--- src/rtl/wishbone_fifo_device.sv ---
// Wishbone classic responder in front of a synchronous FIFO.
// A write cycle pushes dat_i and a read cycle pops the head onto dat_o.
// Every termination (ack/err/rty) is registered, so none is ever asynchronous.
// A programmable number of wait states can be inserted before the response.
// A write to a full FIFO, or a read from an empty one, is answered with
// rty_o or err_o and leaves the FIFO untouched.
module wishbone_fifo_device #(
  parameter int DAT_WIDTH     = 8,
  parameter int DEPTH         = 16,
  parameter int WAIT_STATES   = 0,
  parameter int RETRY_NOT_ERR = 1
) (
  input  logic                       clk_i,
  input  logic                       rst_i,
  input  logic                       cyc_i,
  input  logic                       stb_i,
  input  logic                       we_i,
  input  logic [DAT_WIDTH-1:0]       dat_i,
  output logic                       ack_o,
  output logic                       err_o,
  output logic                       rty_o,
  output logic [DAT_WIDTH-1:0]       dat_o,
  output logic [$clog2(DEPTH):0]     count_o,
  output logic                       full_o,
  output logic                       empty_o
);

  localparam int AW      = $clog2(DEPTH);
  localparam int CW      = AW + 1;
  localparam int WS_INIT = (WAIT_STATES > 0) ? WAIT_STATES - 1 : 0;

  localparam logic [1:0] S_IDLE = 2'd0;
  localparam logic [1:0] S_WAIT = 2'd1;
  localparam logic [1:0] S_RESP = 2'd2;

  logic [1:0]           state;
  logic [3:0]           wait_cnt;
  logic                 we_q;
  logic [DAT_WIDTH-1:0] wdat_q;
  logic [AW-1:0]        wr_ptr;
  logic [AW-1:0]        rd_ptr;
  logic [DAT_WIDTH-1:0] mem [DEPTH];

  logic req;
  logic cur_we;
  logic enter_resp;
  logic resp_ok;
  logic push;
  logic pop;

  assign req = cyc_i & stb_i;

  // In IDLE the direction has not been latched yet, so look at the bus.
  assign cur_we = (state == S_IDLE) ? we_i : we_q;

  assign enter_resp = req & (((state == S_IDLE) && (WAIT_STATES == 0)) ||
                             ((state == S_WAIT) && (wait_cnt == 4'd0)));

  assign resp_ok = cur_we ? ~full_o : ~empty_o;

  // The FIFO only changes on the edge leaving RESP, and only if the
  // controller is still requesting and the transfer was acknowledged.
  assign push = (state == S_RESP) & ack_o & we_q  & req;
  assign pop  = (state == S_RESP) & ack_o & ~we_q & req;

  // Transaction sequencing: IDLE -> (WAIT ->) RESP -> IDLE, abort on dropped request.
  always_ff @(posedge clk_i or posedge rst_i) begin
    if (rst_i) begin
      state    <= S_IDLE;
      wait_cnt <= 4'd0;
      we_q     <= 1'b0;
    end else begin
      case (state)
        S_IDLE: begin
          if (req) begin
            we_q     <= we_i;
            wait_cnt <= 4'(WS_INIT);
            state    <= (WAIT_STATES == 0) ? S_RESP : S_WAIT;
          end
        end
        S_WAIT: begin
          if (!req) begin
            state <= S_IDLE;
          end else if (wait_cnt == 4'd0) begin
            state <= S_RESP;
          end else begin
            wait_cnt <= wait_cnt - 4'd1;
          end
        end
        S_RESP:  state <= S_IDLE;
        default: state <= S_IDLE;
      endcase
    end
  end

  // Capture write data together with the request; no reset needed on a data path.
  always_ff @(posedge clk_i) begin
    if ((state == S_IDLE) && req) begin
      wdat_q <= dat_i;
    end
  end

  // FIFO storage, written at the committing edge of an acknowledged write.
  always_ff @(posedge clk_i) begin
    if (push) begin
      mem[wr_ptr] <= wdat_q;
    end
  end

  // One-cycle registered response, chosen on the edge entering RESP.
  always_ff @(posedge clk_i or posedge rst_i) begin
    if (rst_i) begin
      ack_o <= 1'b0;
      err_o <= 1'b0;
      rty_o <= 1'b0;
      dat_o <= '0;
    end else begin
      ack_o <= 1'b0;
      err_o <= 1'b0;
      rty_o <= 1'b0;
      dat_o <= '0;
      if (enter_resp) begin
        if (resp_ok) begin
          ack_o <= 1'b1;
          if (!cur_we) begin
            dat_o <= mem[rd_ptr];
          end
        end else if (RETRY_NOT_ERR != 0) begin
          rty_o <= 1'b1;
        end else begin
          err_o <= 1'b1;
        end
      end
    end
  end

  // Pointers and occupancy; push and pop never commit on the same edge.
  always_ff @(posedge clk_i or posedge rst_i) begin
    if (rst_i) begin
      wr_ptr  <= '0;
      rd_ptr  <= '0;
      count_o <= '0;
      full_o  <= 1'b0;
      empty_o <= 1'b1;
    end else if (push) begin
      wr_ptr  <= wr_ptr + AW'(1);
      count_o <= count_o + CW'(1);
      full_o  <= (count_o == CW'(DEPTH - 1));
      empty_o <= 1'b0;
    end else if (pop) begin
      rd_ptr  <= rd_ptr + AW'(1);
      count_o <= count_o - CW'(1);
      full_o  <= 1'b0;
      empty_o <= (count_o == CW'(1));
    end
  end

endmodule

--- config.mk ---
export PLATFORM = asap7
export DESIGN_NAME = wishbone_fifo_device
export DESIGN_NICKNAME = d
export VERILOG_FILES = /design/src/rtl/wishbone_fifo_device.sv
export SDC_FILE = /design/constraint.sdc
export NUM_CORES = 1
export LEC_CHECK = 0
export ABC_AREA = 1
export BUFFER_PORTS_ARGS = -buffer_cell BUFx2_ASAP7_75t_R
export CORE_MARGIN = 2.5
export CORE_UTILIZATION = 55
export CORNER = BC
export CTS_BUF_LIST = BUFx4_ASAP7_75t_R BUFx8_ASAP7_75t_R BUFx16f_ASAP7_75t_R
export DETAILED_ROUTE_END_ITERATION = 8
export PLACE_DENSITY = 0.81
export SLEW_MARGIN = 30
export SYNTH_ARGS = -nofsm -noshare
export SYNTH_HDL_FRONTEND = slang
export SYNTH_SLANG_ARGS = --single-unit
--- constraint.sdc ---
# times in ps, capacitances in fF
create_clock -name clk_i -period 190 [get_ports clk_i]
set_input_delay 38 -clock clk_i [delete_from_list [all_inputs] [get_ports clk_i]]
set_output_delay 38 -clock clk_i [all_outputs]
set_load 5 [all_outputs]
# ---- Word level (Yosys, flattened, before mapping)
# Memory sizes are Yosys's and may differ from the RTL's.
# Index checks and enable logic that the tools add are counted.
# Widths: inputs -> output; s select.
dict set report classes {
  add_sub_neg 5
  eq_ne 8
  mux 25
  bitwise 11
  reduce_logical 11
}
# op count
set op_table {}
lappend op_table {{$mux 8} 3}
lappend op_table {{$mux 1} 12}
lappend op_table {{$mux 4} 3}
lappend op_table {{$mux 5} 2}
lappend op_table {{$add 4x1->4 const B} 2}
lappend op_table {{$pmux 4 s2} 1}
lappend op_table {{$and 1x1->1} 7}
lappend op_table {{$mux 2} 3}
lappend op_table {{$ne 2x2->1 const B} 3}
lappend op_table {{$reduce_and 2->1} 3}
lappend op_table {{$add 5x1->5 const B} 1}
lappend op_table {{$eq 5x1->1 const B} 1}
lappend op_table {{$eq 5x4->1 const B} 1}
lappend op_table {{$sub 5x1->5 const B} 1}
lappend op_table {{$logic_not 4->1} 1}
lappend op_table {{$not 1->1} 4}
lappend op_table {{$pmux 2 s2} 1}
lappend op_table {{$reduce_and 4->1} 1}
lappend op_table {{$reduce_bool 2->1} 2}
lappend op_table {{$sub 4x1->4 const B} 1}
lappend op_table {{$ne 3x2->1 const B} 1}
lappend op_table {{$eq 2x1->1 const B} 1}
lappend op_table {{$eq 2x2->1 const B} 1}
lappend op_table {{$logic_and 1x1->1} 2}
lappend op_table {{other kinds (2)} 2}
dict set report totals {
  regBits 40
  ram_bits 128
  input_bits 13
  output_inout_bits 18
  elab_cells 73
  mem_count 1
}
# memory words width rd rd_clocked_by_memory_dff wr line_no
set memory_table {}
lappend memory_table {mem 16 8 1 0 1 42} ;# logic [DAT_WIDTH-1:0] mem [DEPTH];

# ---- Depth between registers and ports, before layout
# Gate-level depths: netlist of the first run.
dict set report logic_depth {
  depth_word 6
  mapped_depth 8
}

# ---- Least setup slack after synthesis of the first run
# No wires, ideal clock.
dict set report synth_path {
  path_type {register to register}
  start {register ack_o}
  end {memory mem[12][0]}
  setup_time_ps 15.2
  arrival_ps 184.1
  setup_slack_ps -9.3
  path_stages_with_launch 8
  n_path_buf 1
  synth_period_minus_slack_ps 199.3
  cell_sequence {DFFASRHQNx1 INVx4 NAND3x2 NOR2x2 NAND3x2 BUFx12f NOR3x1 NOR2x2}
}
dict set report synth_between {
  elab_chain_len 5
}
# item line_no
set synth_rtl {}
lappend synth_rtl {{start: declaration} 19} ;# output logic ack_o,
lappend synth_rtl {{start signal: assignment} 113} ;# ack_o <= 1'b0;
lappend synth_rtl {{start signal: assignment} 118} ;# ack_o <= 1'b0;
lappend synth_rtl {{start signal: assignment} 124} ;# ack_o <= 1'b1;
lappend synth_rtl {{$and 1x1->1 (3 in series)} 63} ;# assign push = (state == S_RESP) & ack_o & we_q & req;
lappend synth_rtl {{$mux 1} 105} ;# if (push) begin
lappend synth_rtl {{$mux 1 (implied by the code)} 106} ;# mem[wr_ptr] <= wdat_q;
lappend synth_rtl {{end: declaration} 42}
# No other way between the ends.

# ---- Worst setup path after layout of the first run
dict set report layout_path {
  start {register count_o[0]}
  end {output count_o[0]}
}
# item line_no
set layout_rtl {}
lappend layout_rtl {{start: declaration} 23} ;# output logic [$clog2(DEPTH):0] count_o,
lappend layout_rtl {{start signal: assignment} 147} ;# count_o <= count_o + CW'(1);
lappend layout_rtl {{start signal: assignment} 152} ;# count_o <= count_o - CW'(1);
# No word-level cell between the ends.

==> impl.org, run 1 <==
** Status
- The flow ran to the end, but the final reports show violations.
- The final reports fail on negative setup slack.

** Timing
- Headroom to the max-slew limit came out at 63.77%.
- Setup repair after global routing could not meet its margin everywhere.
- Setup violations remaining at the end of the flow were counted as 35.
- Final WS setup :: -12.04 ps
- Number of slew-limit violations in the final report :: 0
- Timing would allow up to 4949 MHz.
- Final-report hold violation count :: 0
- Hold timing on the final database bottoms out at a slack of 3.942 ps.
- At the pin with the least slew margin, the transition time is 115.9 ps.
- Min Clock Period, post-route :: 202.0 ps
- Between clock sinks in the finished design, the worst skew comes to 6.323 ps.
- Share of the clock period used by the worst path :: 106.3%

** Synthesis
- Yosys attributes the largest share of cell area to DFFHQNx1_ASAP7_75t_R, AOI21x1_ASAP7_75t_R, OAI21x1_ASAP7_75t_R, NAND2x1_ASAP7_75t_R, DFFASRHQNx1_ASAP7_75t_R.
- Share of the synthesized netlist area taken by xor and xnor gates :: 1.385%
- For this run, the leading register cell type out of synthesis is DFFHQNx1_ASAP7_75t_R.
- For this run, the number of Yosys warnings is 1.
- Among all cell types in the netlist, the one instantiated most often is DFFHQNx1_ASAP7_75t_R.
- After Yosys synthesis, and, or, nand and nor cells account for 21.08% of the synthesized area.
- Combinational family with the most area after synthesis :: compound AO/OA/AOI/OAI gates
- By count the netlist is led by DFFHQNx1_ASAP7_75t_R, AOI21x1_ASAP7_75t_R, NAND2x1_ASAP7_75t_R, OAI21x1_ASAP7_75t_R, AO21x1_ASAP7_75t_R.
- Summed over all instances, the cell type with the most area after synthesis is DFFHQNx1_ASAP7_75t_R.
- Number of distinct library cells after synthesis :: 30
- Share of Yosys cell area claimed by the top area cell type :: 31.13%
- Summing every instance area after synthesis gives 127.4 um^2.
- In the synthesized netlist, the number of instances is 944.
- Average cell area after synthesis :: 0.1350 um^2
- Post-synthesis adder-cell area fraction :: 0%
- Async set-reset flop share out of synthesis :: 16.56%
- Register bit total from synthesis :: 163
- Seq/Total Area, Yosys :: 39.16%
- Summing the areas of all compound-gate instances in the mapped netlist gives 30.50% of the synthesized area.

** Placed design
- In this run, placement finished with an instance count of 1,104.
- At the end of routability-driven placement, the weighted congestion stood at 0.5807.
- HPWL after detailed placement :: 1.888 mm
- The count of buffers added on input and output ports is 29.
- Once placement finished, the instance area stood at 135.3 um^2.

** Finish
- Total non-filler cell area in the finished layout :: 153.4 um^2
- Compared with the post-synthesis result, the final layout area differs by 20.37%.
- Count of antenna diodes in the layout :: 0
- Final standard cell count with taps included and fillers excluded :: 1,193
- After filler insertion, the fill cell instance count of the layout stands at 1,009.
- Share of layout cells above drive strength 1 :: 31.39%
- After the last flow step, the layout net total stands at 1,083.

** Global routing
- In the global route stage, overall resource usage came out at 8.065%.
- After global routing the overflow that remains totals 0.
- Number of global-route vias before repair :: 7,785
- The first global-routing pass estimated 4.202 mm of wire.
- Entering global routing, the biggest net connects 48 pins.

** Clock network
- Clock tree from TritonCTS :: built
- Clock insertion delay at the later pin of the skew report :: 80 ps
- Number of buffers on the longest clock path :: 2
- # H-tree levels :: 4
- Root buffer cell :: BUFx4_ASAP7_75t_R
- Clock sink count :: 163
- After clock tree synthesis, the clock-pin slew on the worst setup and hold paths is 11 ps.
- Total CTS buffers :: 17

** Setup path
- Data arrives at the worst endpoint at 164 ps.
- CP Buf/Inv Count :: 2
- Critical path launch point type :: flip-flop
- Ordered cell list for the critical path :: INVx1 > BUFx3
- The worst setup path is of the flip-flop to output pin kind.
- Crit-path slowest cell :: DFFASRHQNx1_ASAP7_75t_R
- Cell family with the largest share of critical-path delay :: flip-flops
- Critical Path RT :: 152 ps
- Critical Path Max Stage Delay :: 50 ps
- Worst Path Max Fanout :: 4
- STA classifies the critical path endpoint as an output pin.

** Power
- For this design the ratio of total power to cell area is 24,270 nW/um^2.
- Static leakage :: 0.1034 uW
- IR analysis of the VDD net gives a maximum drop of 11,350 uV.
- Post-layout total power :: 3722 uW

** Min path
- Type of the worst min-delay path :: input pin to flip-flop

** Detailed routing
- In the routed design, unresolved DRC markers number 0.
- Number of DRC violations after detailed-routing iteration 0 :: 253
- Number of nets with antenna violations after detailed routing :: 0
- The pre-antenna-repair detailed-routing pass consisted of 3 iterations.
- After detailed routing, the average wire length per cell comes to 2.384 um.
- Total via count in the routed design :: 8,811
- Routed vias/inst :: 7.386
- Total routed wirelength :: 2.844 mm

** Floorplanning
- Overall die height :: 20.22 um
- Number of top-level pins :: 31
- Core ar. :: 225.3 um^2
- Die ar. :: 408.8 um^2
- Initial core utilization :: 56.54%
- Die W :: 20.22 um
- Std-Cell Rows :: 55

** Run
- Across the run, the number of max-cap violations was 0.
[metal layers]
metal	global-route usage (%)	share of wire [%]	routed length, um	up-vias
M1	-	-	-	3288
M2	19.23	37	1059	4947
M3	15.70	50	1426	553
M4	3.103	12	339	23
M5	1.090	0.63	18	0
M6	0	0	0	0
M7	0	0	0	-
[logic make-up after synthesis]
family | count (synthesis)
and+or+nand+nor | 249
other | 2
AOI/OAI and AO/OA | 361
DFF | 163
buffers and inverters | 158
xor gates and xnor gates | 11
[through the flow]
stage                     util, %  worst slack, ps  setup TNS [ps]
after global routing        68.06           -18.13          -401.6
after floorplan                 -           -8.650          -303.2
after detailed placement    60.05           -6.985          -152.4
after CTS                   64.57           -14.61          -48.63
after global placement      60.05           -5.676          -104.8
final                       68.06           -12.04          -147.5
[registers in the layout, indices dropped and copies added (netlist names)]
register  count
mem         128
dat_o         8
wdat_q        8
count_o       5
rd_ptr        4
wr_ptr        4
ack_o         1
empty_o       1
full_o        1
rty_o         1
state         1
we_q          1
[tightest hold or removal path, cell delays in order]
cell,delay (ps)
BUFx2_ASAP7_75t_R,10
BUFx2_ASAP7_75t_R,14
AOI21x1_ASAP7_75t_R,10
OA21x2_ASAP7_75t_R,16
NOR2x1_ASAP7_75t_R,6
[worst paths after layout]
check | slack [ps] | endpoint | start | cells after the start
setup reg to reg | -10 | mem[4][3] | ack_o | 8
hold / removal | 4 | ack_o | we_i | 5
setup / recovery | -12 | count_o[0] | count_o[0] | 2
hold reg to reg | 43 | mem[1][6] | mem[1][6] | 2
min in group asynchronous | 5 | wr_ptr[3] | rst_i | 5
max in group asynchronous | 141 | empty_o | rst_i | 5
[power by group]
| part | switching, uW | internal (uW) | total, uW |
|---|---|---|---|
| combinational | 564 | 273 | 837 |
| clock | 574 | 975 | 1550 |
| sequential | 34.9 | 1300 | 1340 |
[area by class of cell]
class	count	area [um^2]	area share [%]
well taps	110	3.208	2.092
tie cells	28	1.225	0.7986
repair buffers	152	15.60	10.17
flip-flops and latches	163	49.89	32.53
clock inverters	9	0.6415	0.4183
inverters	86	4.010	2.615
multi-input cells	622	72.56	47.32
clock buffers	23	6.211	4.050
[repair_timing]
| action | CTS | global route |
|---|---|---|
| setup endpoints to repair | 16 | 103 |
| resized for setup | 19 | 77 |
| cloned | 0 | 6 |
| hold endpoints to repair | 38 | 0 |
| pin swaps | 0 | 20 |
| setup buffers | 7 | 17 |
| hold buffers | 31 | 0 |
[cell usage in the layout, fill, tap and decap left out, types with 31 or more instances in the layout]
| cell | count |
|---|---|
| NOR2x2_ASAP7_75t_R | 35 |
| BUFx3_ASAP7_75t_R | 63 |
| NAND2x1_ASAP7_75t_R | 108 |
| OA21x2_ASAP7_75t_R | 32 |
| AO21x1_ASAP7_75t_R | 96 |
| AOI21x1_ASAP7_75t_R | 122 |
| BUFx2_ASAP7_75t_R | 49 |
| NOR2x1_ASAP7_75t_R | 33 |
| OAI21x1_ASAP7_75t_R | 109 |
| INVx1_ASAP7_75t_R | 75 |
| NOR3x2_ASAP7_75t_R | 31 |
| DFFHQNx1_ASAP7_75t_R | 136 |
No activity file was read; power rests on OpenSTA's default activity.
==> run 2: changes to the inputs <==
--- a/config.mk
+++ b/config.mk
@@ -6,12 +6,13 @@
 export NUM_CORES = 1
 export LEC_CHECK = 0
 export ABC_AREA = 1
-export BUFFER_PORTS_ARGS = -buffer_cell BUFx2_ASAP7_75t_R
+export BUFFER_PORTS_ARGS = -buffer_cell BUFx3_ASAP7_75t_R
 export CORE_MARGIN = 2.5
 export CORE_UTILIZATION = 55
 export CORNER = BC
 export CTS_BUF_LIST = BUFx4_ASAP7_75t_R BUFx8_ASAP7_75t_R BUFx16f_ASAP7_75t_R
 export DETAILED_ROUTE_END_ITERATION = 8
+export GPL_ROUTABILITY_DRIVEN = 1
 export PLACE_DENSITY = 0.81
 export SLEW_MARGIN = 30
 export SYNTH_ARGS = -nofsm -noshare
==> run 2 against run 1 <==
Against the previous run:
- the run still ends with negative setup slack unresolved
- core utilization increased by 1.0 points
- fmax decreased by 1.4%
- hold slack got worse by 1.2 ps
- final cell count increased by 0.50%
- combinational power decreased by 1%
- sequential share of layout area decreased by 0.48 points
- sequential cell count unchanged
- critical endpoint is now mem[4][0]
- largest cell class unchanged
==> impl.org, run 2 (same netlist as run 1, synthesis figures left out) <==
** Status
- The run finished, with violations left.
- The final reports fail on negative setup slack.

** Setup path
- Critical Path RT :: 258 ps (+106 ps)
- The worst setup path is captured at a flip-flop.
- Crit Path Category :: flip-flop to flip-flop
- The endpoint identified for the worst register-to-register timing path is mem[4][0].
- The worst setup path is launched from a flip-flop.
- Arrival time of data at the critical path endpoint :: 273 ps (+109 ps)
- The largest fanout on the critical path is 6 (+2).
- Worst reg2reg setup slack :: -15 ps (-5 ps)
- Number of cells on the worst reg-to-reg path :: 9 (+1)
- In this run the critical register-to-register path is launched from ack_o.

** Clock network
- The root buffer cell chosen for the clock tree is BUFx4_ASAP7_75t_R.
- Clock tree from TritonCTS :: built
- The clock-pin slew on the worst setup and hold paths is 14 ps (+2 ps).
- Clock sink count :: 163 (unchanged)
- # H-tree levels :: 4 (unchanged)
- The insertion delay of the later-clocked pin in the worst-skew pair is 81 ps (about the same).
- The buffer levels on the longest clock path was 2 (unchanged).
- The CTS buffer count came to 17 (unchanged).

** Placed design
- Setup slack after placement :: -1.557 ps (+5.428 ps)
- Routability cong. :: 0.5799 (-0.14%)
- The sum of net half-perimeters after detailed placement was 1.835 mm (-2.8%).
- The placement-stage cell area came to 135.3 um^2 (about the same).
- Number of port buffers :: 29 (unchanged)

** Min path
- Type of the worst min-delay path :: input pin to async pin

** Finish
- The flip-flop count of the largest register, all copies and words added was 128 (unchanged).
- Share of layout cells above drive strength 1 :: 31.50% (+0.10 points)
- Most frequent cells in the layout :: DFFHQNx1_ASAP7_75t_R, AOI21x1_ASAP7_75t_R, NAND2x1_ASAP7_75t_R
- The final non-filler cell area is 155.7 um^2 (+1.5%).
- The final layout net count was 1,089 (+0.55%).
- Reg with most FFs :: mem
- Largest regs :: mem (128), dat_o (8), wdat_q (8)
- The number of antenna cells inserted came to 0 (unchanged).
- The end-of-flow core utilization is 69.08% (+1.0 points).
- Number of fill cells :: 967 (-4.2%)
- Most frequent standard cell in the layout excluding fill and tap cells :: DFFHQNx1_ASAP7_75t_R
- Area added between synthesis and finish :: 22.18%

** Detailed routing
- The total number of vias was 8,709 (-1.2%).
- Routed vias/inst :: 7.264 (-1.7%)
- Number of DRC violations after detailed-routing iteration 0 :: 172 (-32%)
- The total wire length is 2.800 mm (-1.5%).
- Drt wl/cell :: 2.335 um (-2.0%)
- The total iterations of the first detailed-routing run is 3 (unchanged).
- The number of nets with antenna violations after routing came to 0 (unchanged).
- The DRC violation count after routing was 0 (unchanged).

** Global routing
- The overall track demand over capacity in global routing came to 7.839% (-0.23 points).
- The remaining global-route overflow was 0 (unchanged).
- Number of global-route vias before repair :: 7,551 (-3.0%)
- Wire length of the first global-routing pass :: 4.098 mm (-2.5%)
- Largest net degree at the start of global routing :: 48 (unchanged)

** Timing
- Hold Slack :: 2.739 ps (-1.204 ps)
- The top achievable clock speed was 4882 MHz (-1.4%).
- The setup violation total in the final timing report is 60 (+71%).
- Worst-case clock skew :: 6.844 ps (+0.5215 ps)
- Unrepaired setup endpoints after global routing :: yes
- Final WS setup :: -14.83 ps (-2.786 ps)
- Transition time at the pin with the least slew margin :: 120.5 ps (+4.563 ps)
- Final-report hold violation count :: 0 (unchanged)
- The time the final worst path needs with I/O delays and setup came to 204.8 ps (+2.786 ps).
- The total count of max-transition violations in the final report is 0 (unchanged).
- The max-slew headroom at the worst pin was 62.34% (-1.4 points).
- The final worst-path cycle share is 107.8% (+1.5 points).

** Floorplanning
- Die W :: 20.22 um (unchanged)
- The count of standard-cell rows is 55 (unchanged).
- The top-level port count came to 31 (unchanged).
- The die footprint is 408.8 um^2 (unchanged).
- The y dimension of the die was 20.22 um (unchanged).
- Initial core utilization :: 56.54% (unchanged)
- The total core area was 225.3 um^2 (unchanged).

** Power
- The power density over the cells is 23,990 nW/um^2 (-1.1%).
- The static power due to leakage came to 0.1060 uW (+2.5%).
- IR drop worst, VDD :: 14,010 uV (+23%)

** Run
- The count of max-cap constraint violations was 0 (unchanged).
-- run 2: worst max-delay path, stage by stage (launching register included) --
cell                     delay [ps]
DFFASRHQNx1_ASAP7_75t_R          51
INVx4_ASAP7_75t_R                 8
BUFx6f_ASAP7_75t_R               14
NAND3x2_ASAP7_75t_R              10
NOR2x2_ASAP7_75t_R               17
NAND3x2_ASAP7_75t_R              24
BUFx6f_ASAP7_75t_R               19
BUFx12f_ASAP7_75t_R              13
NOR3x2_ASAP7_75t_R               15
NOR2x2_ASAP7_75t_R                9
-- run 2: worst max-delay path by stage --
stage,cells after the start,slack (ps),to,from
after floorplan,7,-9,mem[12][0],ack_o
after global placement,8,-0.4,mem[5][4],stb_i
after detailed placement,8,-2,mem[5][4],stb_i
after CTS,2,-16,count_o[0],count_o[0]
after global routing,2,-20,count_o[0],count_o[0]
final,9,-15,mem[4][0],ack_o
-- run 2: through the flow --
step / cells / power [uW] / setup TNS, ps
after detailed placement: 1103 / 2117 / -7.959
final: 1199 / 3735 / -369.6
after CTS: 1175 / 3693 / -67.75
after floorplan: 970 / 1979 / -303.2
after global placement: 1103 / 2113 / -0.5458
after global routing: 1199 / 3806 / -680.0
-- run 2: cell type report --
cell class / instances / area (um^2) / area share, %
tap: 110 / 3.208 / 2.061
clock inverter: 14 / 2.449 / 1.574
clock buffer: 18 / 5.555 / 3.569
inverter: 86 / 4.024 / 2.585
sequential: 163 / 49.89 / 32.05
timing repair buffer: 157 / 16.77 / 10.77
tie: 28 / 1.225 / 0.7868
multi-input combinational: 623 / 72.54 / 46.60
-- run 2: per-layer routing --
metal	GRT usage [%]	vias to the layer above	routed length, um	share of wire, %
M7	0	-	0	0
M6	0	0	3	0.11
M5	1.606	2	40	1.4
M3	14.97	540	1378	49
M1	-	3299	-	-
M2	18.72	4837	1034	37
M4	2.828	31	343	12
-- run 2: report_power, final --
group,internal (uW),switching [uW],total [uW]
logic,269,558,828
registers,1300,31.9,1330
clock network,926,650,1580
total,2490,1240,3730
-- run 2: what timing repair did --
item,in CTS,in global routing
pin swaps,1,16
hold endpoints to repair,39,0
hold buffers,32,0
gates resized for setup,17,81
gates cloned,0,7
setup endpoints to repair,15,102
setup buffers,9,18
==> run 3: changes to the inputs <==
--- a/config.mk
+++ b/config.mk
@@ -13,7 +13,7 @@
 export CTS_BUF_LIST = BUFx4_ASAP7_75t_R BUFx8_ASAP7_75t_R BUFx16f_ASAP7_75t_R
 export DETAILED_ROUTE_END_ITERATION = 8
 export GPL_ROUTABILITY_DRIVEN = 1
-export PLACE_DENSITY = 0.81
+export PLACE_DENSITY = 0.77
 export SLEW_MARGIN = 30
 export SYNTH_ARGS = -nofsm -noshare
 export SYNTH_HDL_FRONTEND = slang
==> constraint.sdc (replaced) <==
# times in ps, capacitances in fF
create_clock -name clk_i -period 175 [get_ports clk_i]
set_input_delay 35 -clock clk_i [delete_from_list [all_inputs] [get_ports clk_i]]
set_output_delay 35 -clock clk_i [all_outputs]
set_load 5 [all_outputs]
==> run 3 against run 2 <==
Against the previous run:
- the run still ends with negative setup slack unresolved
- wire length is 7.0% higher
- sequential share of layout area fell by 1.7 points
- clock power rose by 9%
- clock skew down 0.11 ps
- sequential cell count unchanged
- critical path depth shrank 6
- die area unchanged
- combinational power increased by 27%
- first-iteration DRC count is 8.7% higher
- sequential power is 8% higher
- power rose by 13%
- critical endpoint is now ack_o
==> impl.org, run 3 (same netlist as run 1, synthesis figures left out) <==
** Global routing
- Aggregate global-route resource usage :: 8.609% (+0.77 points)
- Largest net degree at the start of global routing :: 36 (-25%)
- The wire length of the first global-routing pass is 4.465 mm (+9.0%).
- The remaining global-route overflow came to 0 (unchanged).
- Number of global-route vias before repair :: 8,137 (+7.8%)

** Finish
- The fraction of layout instances using a drive strength above 1 came to 36.32% (+4.8 points).
- Area added between synthesis and finish :: 29.06%
- Flip-flop count of the largest register after layout :: 128 (unchanged)
- Number of nets in the finished design :: 1,140 (+4.7%)
- The number of antenna cells inserted is 0 (unchanged).
- Counting flops per register, the top entry is mem.
- The final non-filler cell area came to 164.4 um^2 (+5.6%).
- Largest regs :: mem (128), dat_o (8), wdat_q (8)
- In the layout the commonest cells are DFFHQNx1_ASAP7_75t_R, AOI21x1_ASAP7_75t_R, OAI21x1_ASAP7_75t_R.
- The fill cell instance count of the final layout is 959 (-0.83%).
- Most frequent standard cell in the layout excluding fill and tap cells :: DFFHQNx1_ASAP7_75t_R

** Placed design
- Number of port buffers :: 29 (unchanged)
- The sum of net half-perimeters after detailed placement came to 1.953 mm (+6.4%).
- Routability cong. :: 0.5889 (+1.6%)
- Cell Area, Placed :: 139.7 um^2 (+3.2%)

** Floorplanning
- Overall die height :: 20.22 um (unchanged)
- The total core area is 225.3 um^2 (unchanged).
- Initial core utilization :: 56.54% (unchanged)
- Die ar. :: 408.8 um^2 (unchanged)
- The top-level port count came to 31 (unchanged).
- The width of the chip is 20.22 um (unchanged).
- Std-Cell Rows :: 55 (unchanged)

** Clock network
- The maximum level of the CTS H-tree was 4 (unchanged).
- The CTS buffer count is 17 (unchanged).
- Clock insertion delay at the later pin of the skew report :: 80 ps (about the same)
- Clock sink count :: 163 (unchanged)
- Root buffer cell :: BUFx4_ASAP7_75t_R
- TritonCTS built the clock tree.
- Clock slew seen by the registers of the worst setup and hold paths :: 14 ps (about the same)
- Number of buffers on the longest clock path :: 2 (unchanged)

** Setup path
- The signal on the critical path passes through INVx4 > BUFx6f > BUFx6f.
- Among cell families on the critical path, the largest total delay comes from flip-flops.
- The critical path's largest stage delay is 52 ps (about the same).
- Crit-path most repeated cell :: BUFx6f_ASAP7_75t_R
- Worst Path Max Fanout :: 2 (-4)
- The setup path with the least slack is of type flip-flop to output pin.
- Critical path launch point type :: flip-flop
- The slowest stage of the critical path belongs to the cell DFFASRHQNx1_ASAP7_75t_R.
- Critical Path RT :: 140 ps (-118 ps)
- The critical path data arrival time was 167 ps (-107 ps).
- CP Buf/Inv Count :: 3 (-1)
- The worst setup path is captured at an output pin.

** Timing
- The max-slew headroom at the worst pin is 62.90% (+0.56 points).
- The setup violation total in the final timing report was 155 (+160%).
- The measured slew at the worst slew-check pin came to 118.7 ps (-1.797 ps).
- Share of the clock period used by the worst path :: 115.2%
- Worst-case clock skew :: 6.737 ps (-0.1075 ps)
- Setup TNS after final layout :: -1689 ps (-1319 ps)
- The worst path in the final design needs a cycle of 201.6 ps, including I/O delays and setup.
- Achievable frequency :: 4960 MHz
- The number of hold violations in the final report came to 0 (unchanged).
- The worst-case setup margin in the final layout was -26.60 ps (-11.77 ps).
- Unrepaired setup endpoints after global routing :: yes
- The total count of max-transition violations in the final report came to 0 (unchanged).

** Power
- IR drop worst, VDD :: 11,780 uV (-16%)
- Static leakage :: 0.1206 uW (+14%)
- The power density over the cells is 25,680 nW/um^2 (+7.0%).

** Status
- The flow ran to the end, but the final reports show violations.
- The checks that failed: negative setup slack.

** Detailed routing
- Number of nets with antenna violations after detailed routing :: 0 (unchanged)
- The total wire length came to 2.997 mm (+7.0%).
- Routed vias/inst :: 7.242 (-0.30%)
- The violation count after the first detailed-routing iteration was 187 (+8.7%).
- The DRC violation count after routing is 0 (unchanged).
- Total via count in the routed design :: 9,052 (+3.9%)
- Number of iterations in the first detailed-routing pass :: 4 (+1)
- Drt wl/cell :: 2.398 um (+2.7%)

** Run
- MaxCap Viol Count :: 0 (unchanged)

** Min path
- The path class of the tightest hold or removal check is input pin to flip-flop.
==> run 3: cell types whose count changed in the layout (fill, tap and decap cells not counted), sizes merged <==
cell     previous run  this run
BUF               175       228
INV                95        99
NAND2             123       122
CKINVDC             5         0
==> run 3: stage by stage <==
step	power (uW)	std cells	util (%)	worst slack, ps	hold slack (ps)
after floorplan	2149	970	-	-23.65	37.92
after global placement	2372	1139	61.98	-7.200	42.17
after detailed placement	2378	1139	61.98	-7.975	42.88
after CTS	4134	1233	70.71	-26.56	0.1194
after global routing	4302	1250	72.97	-32.45	1.318
final	4222	1250	72.97	-26.60	2.397
==> run 3: cell type report <==
type | instances | area (um^2) | area share (%)
Clock buffer | 19 | 5.876 | 3.574
Sequential cell | 163 | 49.89 | 30.34
Tie cell | 28 | 1.225 | 0.7449
Timing Repair Buffer | 209 | 25.35 | 15.42
Multi-Input combinational cell | 622 | 73.64 | 44.79
Inverter | 86 | 4.039 | 2.456
Clock inverter | 13 | 1.181 | 0.7183
Tap cell | 110 | 3.208 | 1.951
==> run 3: path summary, 6_finish.rpt <==
path / start / end / slack, ps / cells past startpoint
min reg2reg: mem[13][3] / mem[13][3] / 43 / 2
max: ack_o / ack_o / -27 / 3
min: dat_i[4] / wdat_q[4] / 2 / 5
max reg2reg: ack_o / mem[7][7] / -24 / 10
max in group asynchronous: rst_i / empty_o / 116 / 6
min in group asynchronous: rst_i / count_o[4] / 11 / 6
==> run 3: metal layers <==
layer  GRT usage [%]  vias up  routed length, um
M7                 0        -                  0
M3             17.96      510               1565
M1                 -     3401                  -
M4             2.467       28                354
M5             1.197        2                 23
M6                 0        0                  1
M2             19.85     5111               1052
==> run 3: repair_timing <==
action	CTS	global route
hold buffers	30	0
setup buffers	24	13
gates cloned	12	7
setup endpoints to repair	96	158
resized for setup	114	60
pin swaps	27	37
hold endpoints to repair	39	0
==> run 3: worst min-delay path, cell delays in order <==
cell	delay, ps
BUFx2_ASAP7_75t_R	11
BUFx2_ASAP7_75t_R	12
BUFx3_ASAP7_75t_R	11
BUFx2_ASAP7_75t_R	12
AO21x1_ASAP7_75t_R	14
==> run 3: power breakdown <==
part | switching, uW | internal [uW] | leakage (uW)
Combinational | 646 | 402 | 0.0918
Sequential | 32.4 | 1410 | 0.0219
Clock | 688 | 1040 | 0.00684
